**src/rtl/uart_tx_port.sv**
```systemverilog
// Memory-mapped 8N1 UART transmitter: CPU writes bytes to BASE_ADDR, status is read back at BASE_ADDR+1.
// Build option UART_TX_FIFO_EN selects an 8-entry FIFO; without it a single holding register is used.
module uart_tx_port #(
    parameter logic [15:0] BASE_ADDR = 16'h5a00,
    parameter int unsigned CLK_DIV   = 16
) (
    input  logic        clock,
    input  logic        reset,
    input  logic [15:0] addressBus,
    input  logic        writeEnBus,
    input  logic [7:0]  data_c2r,
    output logic [7:0]  data_out,
    output logic        rd_sel,
    output logic        txd
);

`ifdef UART_TX_FIFO_EN
    localparam int unsigned DEPTH = 8;
`else
    localparam int unsigned DEPTH = 1;
`endif

    localparam int unsigned PTR_W = (DEPTH > 1) ? $clog2(DEPTH) : 1;
    localparam int unsigned CNT_W = $clog2(DEPTH + 1);
    localparam int unsigned MEM_N = 1 << PTR_W;
    localparam int unsigned DIV_W = (CLK_DIV > 1) ? $clog2(CLK_DIV) : 1;

    localparam logic [PTR_W-1:0] PTR_LAST  = PTR_W'(DEPTH - 1);
    localparam logic [CNT_W-1:0] CNT_FULL  = CNT_W'(DEPTH);
    localparam logic [DIV_W-1:0] DIV_LAST  = DIV_W'(CLK_DIV - 1);
    localparam logic [15:0]      STAT_ADDR = BASE_ADDR + 16'd1;

    typedef enum logic [1:0] {
        S_IDLE  = 2'd0,
        S_START = 2'd1,
        S_DATA  = 2'd2,
        S_STOP  = 2'd3
    } state_e;

    state_e           state_q, state_d;
    logic [DIV_W-1:0] bitcnt_q, bitcnt_d;
    logic [2:0]       bitidx_q, bitidx_d;
    logic [7:0]       shift_q, shift_d;
    logic             txd_q, txd_d;

    logic [7:0]       mem_q [MEM_N];
    logic [PTR_W-1:0] rd_ptr_q, rd_ptr_d;
    logic [PTR_W-1:0] wr_ptr_q, wr_ptr_d;
    logic [CNT_W-1:0] count_q, count_d;
    logic             ovr_q, ovr_d;

    logic             data_wr, stat_wr;
    logic             buf_empty, buf_full;
    logic             push, pop;
    logic             bit_done;
    logic [7:0]       status;

    assign data_wr   = writeEnBus && (addressBus == BASE_ADDR);
    assign stat_wr   = writeEnBus && (addressBus == STAT_ADDR);
    assign buf_empty = (count_q == '0);
    assign buf_full  = (count_q == CNT_FULL);
    assign bit_done  = (bitcnt_q == '0);

    // A pop frees a slot at the same edge, so a write to a full buffer still lands.
    assign push = data_wr && (!buf_full || pop);

    // Transmitter next state; the bit counter counts down the remainder of the current bit.
    always_comb begin
        state_d  = state_q;
        bitcnt_d = bitcnt_q;
        bitidx_d = bitidx_q;
        shift_d  = shift_q;
        pop      = 1'b0;
        if (state_q != S_IDLE && !bit_done) begin
            bitcnt_d = bitcnt_q - DIV_W'(1);
        end
        case (state_q)
            S_IDLE: begin
                if (!buf_empty) begin
                    pop      = 1'b1;
                    shift_d  = mem_q[rd_ptr_q];
                    bitcnt_d = DIV_LAST;
                    state_d  = S_START;
                end
            end
            S_START: begin
                if (bit_done) begin
                    bitidx_d = 3'd0;
                    bitcnt_d = DIV_LAST;
                    state_d  = S_DATA;
                end
            end
            S_DATA: begin
                if (bit_done) begin
                    bitcnt_d = DIV_LAST;
                    shift_d  = {1'b0, shift_q[7:1]};
                    if (bitidx_q == 3'd7) begin
                        state_d = S_STOP;
                    end else begin
                        bitidx_d = bitidx_q + 3'd1;
                    end
                end
            end
            S_STOP: begin
                if (bit_done) begin
                    if (!buf_empty) begin
                        pop      = 1'b1;
                        shift_d  = mem_q[rd_ptr_q];
                        bitcnt_d = DIV_LAST;
                        state_d  = S_START;
                    end else begin
                        state_d = S_IDLE;
                    end
                end
            end
            default: state_d = S_IDLE;
        endcase
    end

    // txd is registered from the next state so the line never glitches.
    always_comb begin
        txd_d = 1'b1;
        case (state_d)
            S_START: txd_d = 1'b0;
            S_DATA:  txd_d = shift_d[0];
            default: txd_d = 1'b1;
        endcase
    end

    always_comb begin
        wr_ptr_d = wr_ptr_q;
        rd_ptr_d = rd_ptr_q;
        count_d  = count_q;
        ovr_d    = ovr_q;
        if (push) begin
            wr_ptr_d = (wr_ptr_q == PTR_LAST) ? '0 : wr_ptr_q + PTR_W'(1);
        end
        if (pop) begin
            rd_ptr_d = (rd_ptr_q == PTR_LAST) ? '0 : rd_ptr_q + PTR_W'(1);
        end
        case ({push, pop})
            2'b10:   count_d = count_q + CNT_W'(1);
            2'b01:   count_d = count_q - CNT_W'(1);
            default: count_d = count_q;
        endcase
        if (stat_wr) begin
            ovr_d = 1'b0;
        end else if (data_wr && !push) begin
            ovr_d = 1'b1;
        end
    end

    always_ff @(posedge clock) begin
        if (!reset) begin
            state_q  <= S_IDLE;
            bitcnt_q <= '0;
            bitidx_q <= 3'd0;
            shift_q  <= 8'h00;
            txd_q    <= 1'b1;
            rd_ptr_q <= '0;
            wr_ptr_q <= '0;
            count_q  <= '0;
            ovr_q    <= 1'b0;
        end else begin
            state_q  <= state_d;
            bitcnt_q <= bitcnt_d;
            bitidx_q <= bitidx_d;
            shift_q  <= shift_d;
            txd_q    <= txd_d;
            rd_ptr_q <= rd_ptr_d;
            wr_ptr_q <= wr_ptr_d;
            count_q  <= count_d;
            ovr_q    <= ovr_d;
        end
    end

    always_ff @(posedge clock) begin
        if (reset && push) begin
            mem_q[wr_ptr_q] <= data_c2r;
        end
    end

    assign status   = {4'b0000, ovr_q, buf_empty, buf_full, (state_q != S_IDLE)};
    assign data_out = (addressBus == STAT_ADDR) ? status : 8'h00;
    assign rd_sel   = (addressBus == BASE_ADDR) || (addressBus == STAT_ADDR);
    assign txd      = txd_q;

endmodule

```
**config.mk**
```make
export PLATFORM = ihp-sg13g2
export DESIGN_NAME = uart_tx_port
export DESIGN_NICKNAME = d
export VERILOG_FILES = /design/src/rtl/uart_tx_port.sv
export SDC_FILE = /design/constraint.sdc
export NUM_CORES = 1
export LEC_CHECK = 0
export BUFFER_PORTS_ARGS = -buffer_cell sg13g2_buf_2
export CORE_MARGIN = 22
export CORE_UTILIZATION = 54
export DETAILED_ROUTE_END_ITERATION = 8
export GPL_TIMING_DRIVEN = 0
export PLACE_DENSITY = 0.91
export SLEW_MARGIN = 20
export SYNTH_ARGS = -nofsm -noshare
export SYNTH_HDL_FRONTEND = slang
export SYNTH_SLANG_ARGS = --single-unit
```
**constraint.sdc**
```tcl
create_clock -name clock -period 1.65 [get_ports clock]
set_clock_uncertainty 0.2 [all_clocks]
set_input_delay 0.0825 -clock clock [delete_from_list [all_inputs] [get_ports clock]]
set_output_delay 0.0825 -clock clock [all_outputs]
set_load 0.1 [all_outputs]
```
==> flow_summary.html, run 1 <==
<table>
<tr><th>Metric</th><th>Value</th></tr>
<tr><th colspan="2">Timing</th></tr>
<tr><td>Final worst slack</td><td>0.08378 ns</td></tr>
<tr><td>Aggregate negative setup slack</td><td>0 ns</td></tr>
<tr><td>Slew at the pin closest to its max-slew limit</td><td>0.2545 ns</td></tr>
<tr><td>Worst hold margin</td><td>0.07312 ns</td></tr>
<tr><td>Fin crit share</td><td>94.92%</td></tr>
<tr><td>Number of setup violations in the final report</td><td>0</td></tr>
<tr><td>Final number of hold-violating endpoints</td><td>0</td></tr>
<tr><td>Final max-slew violation count</td><td>0</td></tr>
<tr><td>Fmax</td><td>638.5 MHz</td></tr>
<tr><td>Minimum clock period after layout</td><td>1.566 ns</td></tr>
<tr><td>Max-fanout violation count</td><td>0</td></tr>
<tr><td>Max-Slew Margin vs Limit</td><td>89.85%</td></tr>
<tr><th colspan="2">Global routing</th></tr>
<tr><td>Overall routing resource usage</td><td>6.102%</td></tr>
<tr><td>Number of antenna violations at the first check in global routing</td><td>0</td></tr>
<tr><td>Largest net degree at the start of global routing</td><td>9</td></tr>
<tr><td>Number of global-route vias before repair</td><td>1439</td></tr>
<tr><td>Congestion Overflow GR</td><td>0</td></tr>
<tr><td>Global-route wire length before repair</td><td>9331 um</td></tr>
<tr><th colspan="2">Yosys</th></tr>
<tr><td>Basic-gate share of the synthesized area counting and, or, nand and nor cells</td><td>18.48%</td></tr>
<tr><td>Share of Yosys cell area claimed by the top area cell type</td><td>49.54%</td></tr>
<tr><td>FF+latch count, synth</td><td>28</td></tr>
<tr><td>Mean Syn Cell Area</td><td>16.38 um2</td></tr>
<tr><td>Yosys warns</td><td>2</td></tr>
<tr><td>Compound-cell area share of the yosys netlist</td><td>15.92%</td></tr>
<tr><td>Main area contributors after synthesis</td><td>sg13g2_dfrbpq_1, sg13g2_mux2_1, sg13g2_a221oi_1</td></tr>
<tr><td>Mux cell area share after synthesis</td><td>7.864%</td></tr>
<tr><td>Xor and xnor fraction of the mapped netlist area</td><td>1.049%</td></tr>
<tr><td>Post-synthesis sequential area ratio</td><td>49.54%</td></tr>
<tr><td>Unique masters post-synth</td><td>28</td></tr>
<tr><td>Combined area of all synthesized cells</td><td>2769 um2</td></tr>
<tr><td>Number of cells produced by synthesis</td><td>169</td></tr>
<tr><td>Main combinational cell family by area after synthesis</td><td>simple AND/OR/NAND/NOR gates</td></tr>
<tr><td>Synth area leader</td><td>sg13g2_dfrbpq_1</td></tr>
<tr><th colspan="2">Setup path</th></tr>
<tr><td>Cell family contributing the most delay on the critical path</td><td>buffers and inverters</td></tr>
<tr><td>Critical Path Most Common Cell</td><td>sg13g2_dlygate4sd3_1</td></tr>
<tr><td>CP Data Required Time</td><td>1.52 ns</td></tr>
<tr><td>Delay of the slowest critical-path stage</td><td>0.41 ns</td></tr>
<tr><td>CP Data Arrival Time</td><td>1.44 ns</td></tr>
<tr><td>Category of the most critical setup path</td><td>in -&gt; reg</td></tr>
<tr><td>Max stage delay cell, worst path</td><td>sg13g2_dlygate4sd3_1</td></tr>
<tr><td>Crit-path max FO</td><td>8</td></tr>
<tr><td>Nature of the critical path startpoint</td><td>primary input</td></tr>
<tr><td>Critical path buffers and inverters</td><td>5</td></tr>
<tr><td>Crit-path cells</td><td>dlygate4sd3_1 -&gt; buf_2 -&gt; inv_1 -&gt; buf_1 -&gt; nor2_1 -&gt; nand3_1 -&gt; dlygate4sd3_1 -&gt; o21ai_1</td></tr>
<tr><td>Endpoint class of the critical path</td><td>flop</td></tr>
<tr><th colspan="2">Placed design</th></tr>
<tr><td>Count of port buffers added during placement</td><td>32</td></tr>
<tr><td>Final estimated routing congestion in global placement</td><td>0.4915</td></tr>
<tr><td>HPWL after DPL</td><td>4111 um</td></tr>
<tr><td>Post-detailed-placement cell area</td><td>3342 um2</td></tr>
<tr><td>Post-Place Setup Slack</td><td>0.02127 ns</td></tr>
<tr><th colspan="2">Floorplan</th></tr>
<tr><td>Placement Rows</td><td>18</td></tr>
<tr><td>Well Taps</td><td>0</td></tr>
<tr><td>Total core area</td><td>4866 um2</td></tr>
<tr><td>Floorplan die height</td><td>115.6 um</td></tr>
<tr><td>Initial core utilization</td><td>56.90%</td></tr>
<tr><td>Area of the die</td><td>13360 um2</td></tr>
<tr><td>Number of ports placed on the die boundary</td><td>37</td></tr>
<tr><td>Die X-Extent</td><td>115.6 um</td></tr>
<tr><th colspan="2">Clock tree</th></tr>
<tr><td>Sinks on the clock net</td><td>28</td></tr>
<tr><td>Clock transition at the registers of the reported paths</td><td>0.05 ns</td></tr>
<tr><td>Clock tree from TritonCTS</td><td>built</td></tr>
<tr><td>Insertion delay to the later sink of the worst-skew pair</td><td>0.20 ns</td></tr>
<tr><td>CTS HTree Levels</td><td>2</td></tr>
<tr><td>Root buffer cell</td><td>sg13g2_buf_4</td></tr>
<tr><td>Number of buffers on the longest clock path</td><td>2</td></tr>
<tr><td>Number of CTS-inserted buffers</td><td>5</td></tr>
<tr><th colspan="2">Detailed routing</th></tr>
<tr><td>Mean number of vias per cell</td><td>5.660</td></tr>
<tr><td>Via count</td><td>1483</td></tr>
<tr><td>First-iteration detailed-routing DRC count</td><td>104</td></tr>
<tr><td>Routed length on Metal2</td><td>3581 um</td></tr>
<tr><td>Final Routed Wirelength</td><td>5934 um</td></tr>
<tr><td>Metal3 Routed Length</td><td>2052 um</td></tr>
<tr><td>DR pass1 iterations</td><td>4</td></tr>
<tr><td>Post-detailed-route count of antenna-violating nets</td><td>0</td></tr>
<tr><td>Routed length per placed instance</td><td>22.65 um</td></tr>
<tr><td>Wire length on Metal4</td><td>301 um</td></tr>
<tr><td># DRC</td><td>0</td></tr>
<tr><th colspan="2">Outcome</th></tr>
<tr><td>Result of the run</td><td>finished, final reports clean</td></tr>
<tr><th colspan="2">Finish</th></tr>
<tr><td>FILL cells</td><td>188</td></tr>
<tr><td>Leading cell type in the layout, fill and taps excluded</td><td>sg13g2_buf_2</td></tr>
<tr><td>End-of-flow core utilization</td><td>76.06%</td></tr>
<tr><td>Area grow syn2layout</td><td>33.68%</td></tr>
<tr><td>Antenna diode count</td><td>0</td></tr>
<tr><td>Fraction of layout instances using a drive strength above 1</td><td>19.47%</td></tr>
<tr><td>Commonest cells after routing, fill and taps aside</td><td>sg13g2_buf_2, sg13g2_dfrbpq_1, sg13g2_tiehi</td></tr>
<tr><td>Number of nets in the finished design</td><td>291</td></tr>
<tr><td>Summed area of non-filler cells in the final layout</td><td>3701 um2</td></tr>
<tr><th colspan="2">Power</th></tr>
<tr><td>VDD IR max</td><td>4372 uV</td></tr>
<tr><td>Static power due to leakage</td><td>0.1011 uW</td></tr>
<tr><td>PD cells</td><td>335.1 nW/um2</td></tr>
<tr><th colspan="2">Worst hold path</th></tr>
<tr><td>Worst hold-check path type</td><td>in -&gt; reg</td></tr>
<tr><th colspan="2">Job</th></tr>
<tr><td>Number of violations of the max-capacitance limit</td><td>0</td></tr>
</table>
==> worst min-delay path, delay by kind of cell <==
family / cells / cell delay [ns]
and+or+nand+nor: 3 / 0.14
AOI/OAI and AO/OA: 1 / 0.06
buffers and inverters: 2 / 0.16
==> final cells by class <==
class,instances,area [um2],area share (%)
clock buffer,5,72.58,1.961
timing repair buffer,58,602.4,16.27
tie,32,232.2,6.275
sequential,28,1372,37.06
inverter,19,103.4,2.794
multi-input combinational,110,1239,33.48
buffer,10,79.83,2.157
==> routing by layer <==
metal | vias up | share of wire, % | track usage (%)
Metal1 | 768 | - | -
Metal2 | 658 | 60 | 18.42
Metal3 | 57 | 35 | 7.471
Metal4 | 0 | 5.1 | 0
Metal5 | - | 0 | 0
==> worst paths after layout <==
check / from / end / slack [ns] / cells after the start
max reg2reg: bitcnt_q[1]$_SDFF_PN0_ / shift_q[2]$_SDFFE_PN0P_ / 0.09 / 6
min reg2reg: shift_q[3]$_SDFFE_PN0P_ / shift_q[3]$_SDFFE_PN0P_ / 0.11 / 2
min: addressBus[9] / ovr_q$_SDFFE_PP0P_ / 0.07 / 6
max: reset / buf_full$_SDFFE_PN0P_ / 0.08 / 8
==> logic make-up after synthesis <==
group | after synthesis
AO/OA/AOI/OAI | 41
XOR/XNOR | 2
buffers and inverters | 29
flip-flops | 28
multiplexers | 12
other | 2
AND/OR/NAND/NOR | 55
==> synth_stat cells, drive strengths merged <==
cell    instances
dfrbpq         28
xnor2           1
nand3           5
xor2            1
nand2b          5
a221oi         11
nor2b           2
o21ai          17
and4            2
mux2           12
nand4           2
or4             1
nor3            6
nor2           15
a21o            1
buf            10
tiehi           1
inv            19
or2             1
nor4            4
nand2           7
nand3b          1
and2            4
a22oi           3
tielo           1
a21oi           9
==> stage by stage <==
| step | power [uW] | cells |
|---|---|---|
| global placement | 980.5 | 231 |
| global route | 1276 | 262 |
| finish | 1241 | 262 |
| CTS | 1239 | 254 |
| floorplan | 957.8 | 199 |
| detailed placement | 983.5 | 236 |
==> flip-flops by register name, summed over array words and instances (netlist names) <==
name      count
bitcnt_q      4
shift_q       8
state_q       2
mem_q         8
buf_full      1
txd           1
ovr_q         1
bitidx_q      3
==> where the power goes <==
part	internal, uW	total, uW	switching [uW]
Sequential	910	910	0.0154
Clock	112	249	136
Combinational	36.3	81.5	45.2
==> timing repair <==
| item | 4_1_cts | 5_1_grt |
|---|---|---|
| hold buffers | 13 | 0 |
| endpoints found under the hold margin | 14 | 0 |
| setup buffers | 0 | 8 |
| resized for setup | 0 | 3 |
| pin swaps | 1 | 4 |
| endpoints found under the setup margin | 2 | 20 |
(Power assumes the default switching activity.)
==> run 2, diff against run 1 <==
--- a/config.mk
+++ b/config.mk
@@ -5,12 +5,14 @@
 export SDC_FILE = /design/constraint.sdc
 export NUM_CORES = 1
 export LEC_CHECK = 0
+export ABC_AREA = 1
 export BUFFER_PORTS_ARGS = -buffer_cell sg13g2_buf_2
 export CORE_MARGIN = 22
-export CORE_UTILIZATION = 54
+export CORE_UTILIZATION = 55
+export CTS_CLUSTER_DIAMETER = 200
 export DETAILED_ROUTE_END_ITERATION = 8
 export GPL_TIMING_DRIVEN = 0
-export PLACE_DENSITY = 0.91
+export PLACE_DENSITY = 0.81
 export SLEW_MARGIN = 20
 export SYNTH_ARGS = -nofsm -noshare
 export SYNTH_HDL_FRONTEND = slang
==> run 2 against run 1 <==
Net effect:
- sequential power barely moved
- design area is 0.59% lower
- area after synthesis is 3.1% higher
- via count is 4.5% lower
- largest cell class unchanged
- global-route usage shrank 0.66 points
- highest routed layer is now Metal5
==> flow_summary.html, run 2 <==
<table>
<tr><th>Metric</th><th>Value</th></tr>
<tr><th colspan="2">Placed design</th></tr>
<tr><td>Post-detailed-placement cell area</td><td>3391 um2</td></tr>
<tr><td>Final estimated routing congestion in global placement</td><td>0.5378</td></tr>
<tr><td>HPWL after DPL</td><td>3932 um</td></tr>
<tr><td>Count of port buffers added during placement</td><td>32</td></tr>
<tr><th colspan="2">Detailed routing</th></tr>
<tr><td># DRC</td><td>0</td></tr>
<tr><td>Routed length on Metal2</td><td>2857 um</td></tr>
<tr><td>Routed length per placed instance</td><td>17.50 um</td></tr>
<tr><td>Via count</td><td>1417</td></tr>
<tr><td>Metal3 Routed Length</td><td>2091 um</td></tr>
<tr><td>DR pass1 iterations</td><td>4</td></tr>
<tr><td>First-iteration detailed-routing DRC count</td><td>43</td></tr>
<tr><td>Final Routed Wirelength</td><td>5023 um</td></tr>
<tr><td>Post-detailed-route count of antenna-violating nets</td><td>0</td></tr>
<tr><td>Wire length on Metal4</td><td>72 um</td></tr>
<tr><td>Mean number of vias per cell</td><td>4.937</td></tr>
<tr><th colspan="2">Setup path</th></tr>
<tr><td>CP Data Arrival Time</td><td>1.46 ns</td></tr>
<tr><td>Endpoint class of the critical path</td><td>flop</td></tr>
<tr><td>Category of the most critical setup path</td><td>in -&gt; reg</td></tr>
<tr><td>Nature of the critical path startpoint</td><td>primary input</td></tr>
<tr><td>CP Data Required Time</td><td>1.53 ns</td></tr>
<tr><td>Crit-path max FO</td><td>2</td></tr>
<tr><th colspan="2">Yosys</th></tr>
<tr><td>Post-synth top flop</td><td>sg13g2_dfrbpq_1</td></tr>
<tr><td>Mean Syn Cell Area</td><td>14.06 um2</td></tr>
<tr><td>Yosys warns</td><td>2</td></tr>
<tr><td>Combined area of all synthesized cells</td><td>2854 um2</td></tr>
<tr><td>Share of Yosys cell area claimed by the top area cell type</td><td>48.07%</td></tr>
<tr><td>Post-synthesis sequential area ratio</td><td>48.07%</td></tr>
<tr><td>Main area contributors after synthesis</td><td>sg13g2_dfrbpq_1, sg13g2_nand2_1, sg13g2_nor2_1</td></tr>
<tr><td>Unique masters post-synth</td><td>21</td></tr>
<tr><td>List of most frequent post-synthesis cells</td><td>sg13g2_nand2_1, sg13g2_nor2_1, sg13g2_dfrbpq_1, sg13g2_nand3_1, sg13g2_inv_1</td></tr>
<tr><td>Dominant cell by count in the synthesized netlist</td><td>sg13g2_nand2_1</td></tr>
<tr><td>Synth area leader</td><td>sg13g2_dfrbpq_1</td></tr>
<tr><td>FF+latch count, synth</td><td>28</td></tr>
<tr><td>Number of cells produced by synthesis</td><td>203</td></tr>
<tr><th colspan="2">Power</th></tr>
<tr><td>Part of the power in combinational logic</td><td>6.4%</td></tr>
<tr><td>PD cells</td><td>335.8 nW/um2</td></tr>
<tr><td>VDD IR max</td><td>4521 uV</td></tr>
<tr><td>Static power due to leakage</td><td>0.09507 uW</td></tr>
<tr><td>Net Sw Power</td><td>174.8 uW</td></tr>
<tr><td>Sw Ratio</td><td>14.14%</td></tr>
<tr><td>Final total power</td><td>1236 uW</td></tr>
<tr><td>Clock network fraction of design power</td><td>19.9%</td></tr>
<tr><td>Cell internal power dissipation</td><td>1061 uW</td></tr>
<tr><td>Seq pwr share</td><td>73.7%</td></tr>
<tr><th colspan="2">Clock tree</th></tr>
<tr><td>Clock transition at the registers of the reported paths</td><td>0.05 ns</td></tr>
<tr><td>Clock tree from TritonCTS</td><td>built</td></tr>
<tr><td>Root buffer cell</td><td>sg13g2_buf_4</td></tr>
<tr><td>CTS HTree Levels</td><td>2</td></tr>
<tr><td>Number of buffers on the longest clock path</td><td>2</td></tr>
<tr><td>Number of CTS-inserted buffers</td><td>5</td></tr>
<tr><td>Insertion delay to the later sink of the worst-skew pair</td><td>0.20 ns</td></tr>
<tr><td>Sinks on the clock net</td><td>28</td></tr>
<tr><th colspan="2">Global routing</th></tr>
<tr><td>Number of global-route vias before repair</td><td>1405</td></tr>
<tr><td>Congestion Overflow GR</td><td>0</td></tr>
<tr><td>Global-route wire length before repair</td><td>8337 um</td></tr>
<tr><td>Number of antenna violations at the first check in global routing</td><td>0</td></tr>
<tr><td>Largest net degree at the start of global routing</td><td>9</td></tr>
<tr><td>Overall routing resource usage</td><td>5.438%</td></tr>
<tr><th colspan="2">Timing</th></tr>
<tr><td>Fmax</td><td>631.4 MHz</td></tr>
<tr><td>Worst hold margin</td><td>0.01610 ns</td></tr>
<tr><td>Final max-slew violation count</td><td>0</td></tr>
<tr><td>RSZ-0062 raised after global routing</td><td>no</td></tr>
<tr><td>Fin crit share</td><td>95.98%</td></tr>
<tr><td>Max-fanout violation count</td><td>0</td></tr>
<tr><td>Number of setup violations in the final report</td><td>0</td></tr>
<tr><td>Aggregate negative setup slack</td><td>0 ns</td></tr>
<tr><td>Slew at the pin closest to its max-slew limit</td><td>0.2154 ns</td></tr>
<tr><td>Max-Slew Margin vs Limit</td><td>91.41%</td></tr>
<tr><td>Final number of hold-violating endpoints</td><td>0</td></tr>
<tr><td>Minimum clock period after layout</td><td>1.584 ns</td></tr>
<tr><th colspan="2">Floorplan</th></tr>
<tr><td>Floorplan die height</td><td>116.0 um</td></tr>
<tr><td>Die X-Extent</td><td>116.0 um</td></tr>
<tr><td>Area of the die</td><td>13460 um2</td></tr>
<tr><td>Well Taps</td><td>0</td></tr>
<tr><td>Placement Rows</td><td>18</td></tr>
<tr><td>Total core area</td><td>4866 um2</td></tr>
<tr><td>Initial core utilization</td><td>58.65%</td></tr>
<tr><td>Number of ports placed on the die boundary</td><td>37</td></tr>
<tr><th colspan="2">Finish</th></tr>
<tr><td>Top Registers</td><td>mem_q: 8 flops, shift_q: 8 flops, bitcnt_q: 4 flops</td></tr>
<tr><td>FILL cells</td><td>220</td></tr>
<tr><td>Summed area of non-filler cells in the final layout</td><td>3680 um2</td></tr>
<tr><td>Area used by sequential logic in the layout</td><td>1372 um2</td></tr>
<tr><td>Leading cell type in the layout, fill and taps excluded</td><td>sg13g2_nand2_1</td></tr>
<tr><td>Commonest cells after routing, fill and taps aside</td><td>sg13g2_nand2_1, sg13g2_buf_2, sg13g2_nor2_1</td></tr>
<tr><td>Antenna diode count</td><td>0</td></tr>
<tr><td>Multi-input gate area in the final layout</td><td>1328 um2</td></tr>
<tr><td>Fraction of layout instances using a drive strength above 1</td><td>16.72%</td></tr>
<tr><td>Area grow syn2layout</td><td>28.93%</td></tr>
<tr><td>Number of nets in the finished design</td><td>316</td></tr>
<tr><th colspan="2">Outcome</th></tr>
<tr><td>Result of the run</td><td>finished, final reports clean</td></tr>
<tr><th colspan="2">Worst hold path</th></tr>
<tr><td>Worst hold-check path type</td><td>in -&gt; reg</td></tr>
<tr><th colspan="2">Job</th></tr>
<tr><td>Number of violations of the max-capacitance limit</td><td>0</td></tr>
</table>
-- run 2: cell count changes in the layout (fill, tap and decap cells not counted), sizes merged, moves of 5 or more --
cell,previous run,this run
o21ai,17,4
a21oi,9,14
nand3,5,16
nor2,15,34
nor2b,2,7
nand2,7,53
mux2,12,7
buf,60,49
a221oi,11,0
-- run 2: path summary, 6_finish.rpt --
path         slack, ns                    end                   start  cells after the start
min reg2reg       0.09  mem_q[0][6]$_DFFE_PP_   mem_q[0][6]$_DFFE_PP_                      2
max reg2reg       0.11  mem_q[0][4]$_DFFE_PP_  bitcnt_q[1]$_SDFF_PN0_                     10
min               0.02  buf_full$_SDFFE_PN0P_          addressBus[13]                      5
max               0.07     ovr_q$_SDFFE_PP0P_           addressBus[0]                      8
-- run 2: final cells by class --
class | count | share of cell area, %
buffer | 8 | 1.677
clock buffer | 5 | 1.972
inverter | 15 | 2.219
multi-input combinational | 150 | 36.09
sequential | 28 | 37.28
tie | 32 | 6.312
timing repair buffer | 49 | 14.45
-- run 2: critical path, cell delays in order --
cell	delay [ns]
sg13g2_dlygate4sd3_1	0.36
sg13g2_buf_2	0.08
sg13g2_nor2b_2	0.08
sg13g2_nand2_1	0.03
sg13g2_dlygate4sd3_1	0.36
sg13g2_nand2_1	0.05
sg13g2_dlygate4sd3_1	0.38
sg13g2_nor2_1	0.05
-- run 2: timing repair --
item,in CTS,in global routing
setup buffers,0,0
hold buffers,13,0
hold endpoints to repair,19,0
gates resized for setup,0,1
endpoints found under the setup margin,0,1
-- run 2: power groups by stage --
| stage | clock (uW) | combinational (uW) | sequential (uW) |
|---|---|---|---|
| global placement | 0 | 57.6 | 924 |
| global route | 285 | 85.0 | 908 |
| detailed placement | 0 | 59.2 | 924 |
| finish | 246 | 79.1 | 911 |
| CTS | 256 | 76.3 | 910 |
| floorplan | 0 | 35.1 | 924 |
-- run 2: kinds of logic after synthesis --
logic type,after synthesis,share of synthesized area (%)
muxes,7,4.451
AOI/OAI and AO/OA,25,8.383
buffers and inverters,23,5.023
DFF,28,48.07
and+or+nand+nor,115,32.04
other,2,0.5086
xor gates and xnor gates,3,1.526
-- run 2: through the flow --
stage | instances | utilization (%) | setup WS [ns]
final | 287 | 75.62 | 0.06625
after global routing | 287 | 75.62 | 0.001604
after CTS | 287 | 75.54 | 0.07076
after detailed placement | 269 | 69.69 | 0.1704
after global placement | 265 | 69.09 | 0.3611
after floorplan | 233 | - | 0.2473
-- run 2: metal layers --
metal | up-vias | part of all wire (%) | track usage (%)
Metal1 | 809 | - | -
Metal2 | 581 | 57 | 14.63
Metal3 | 25 | 42 | 7.989
Metal4 | 2 | 1.4 | 0
Metal5 | - | 0.040 | 0
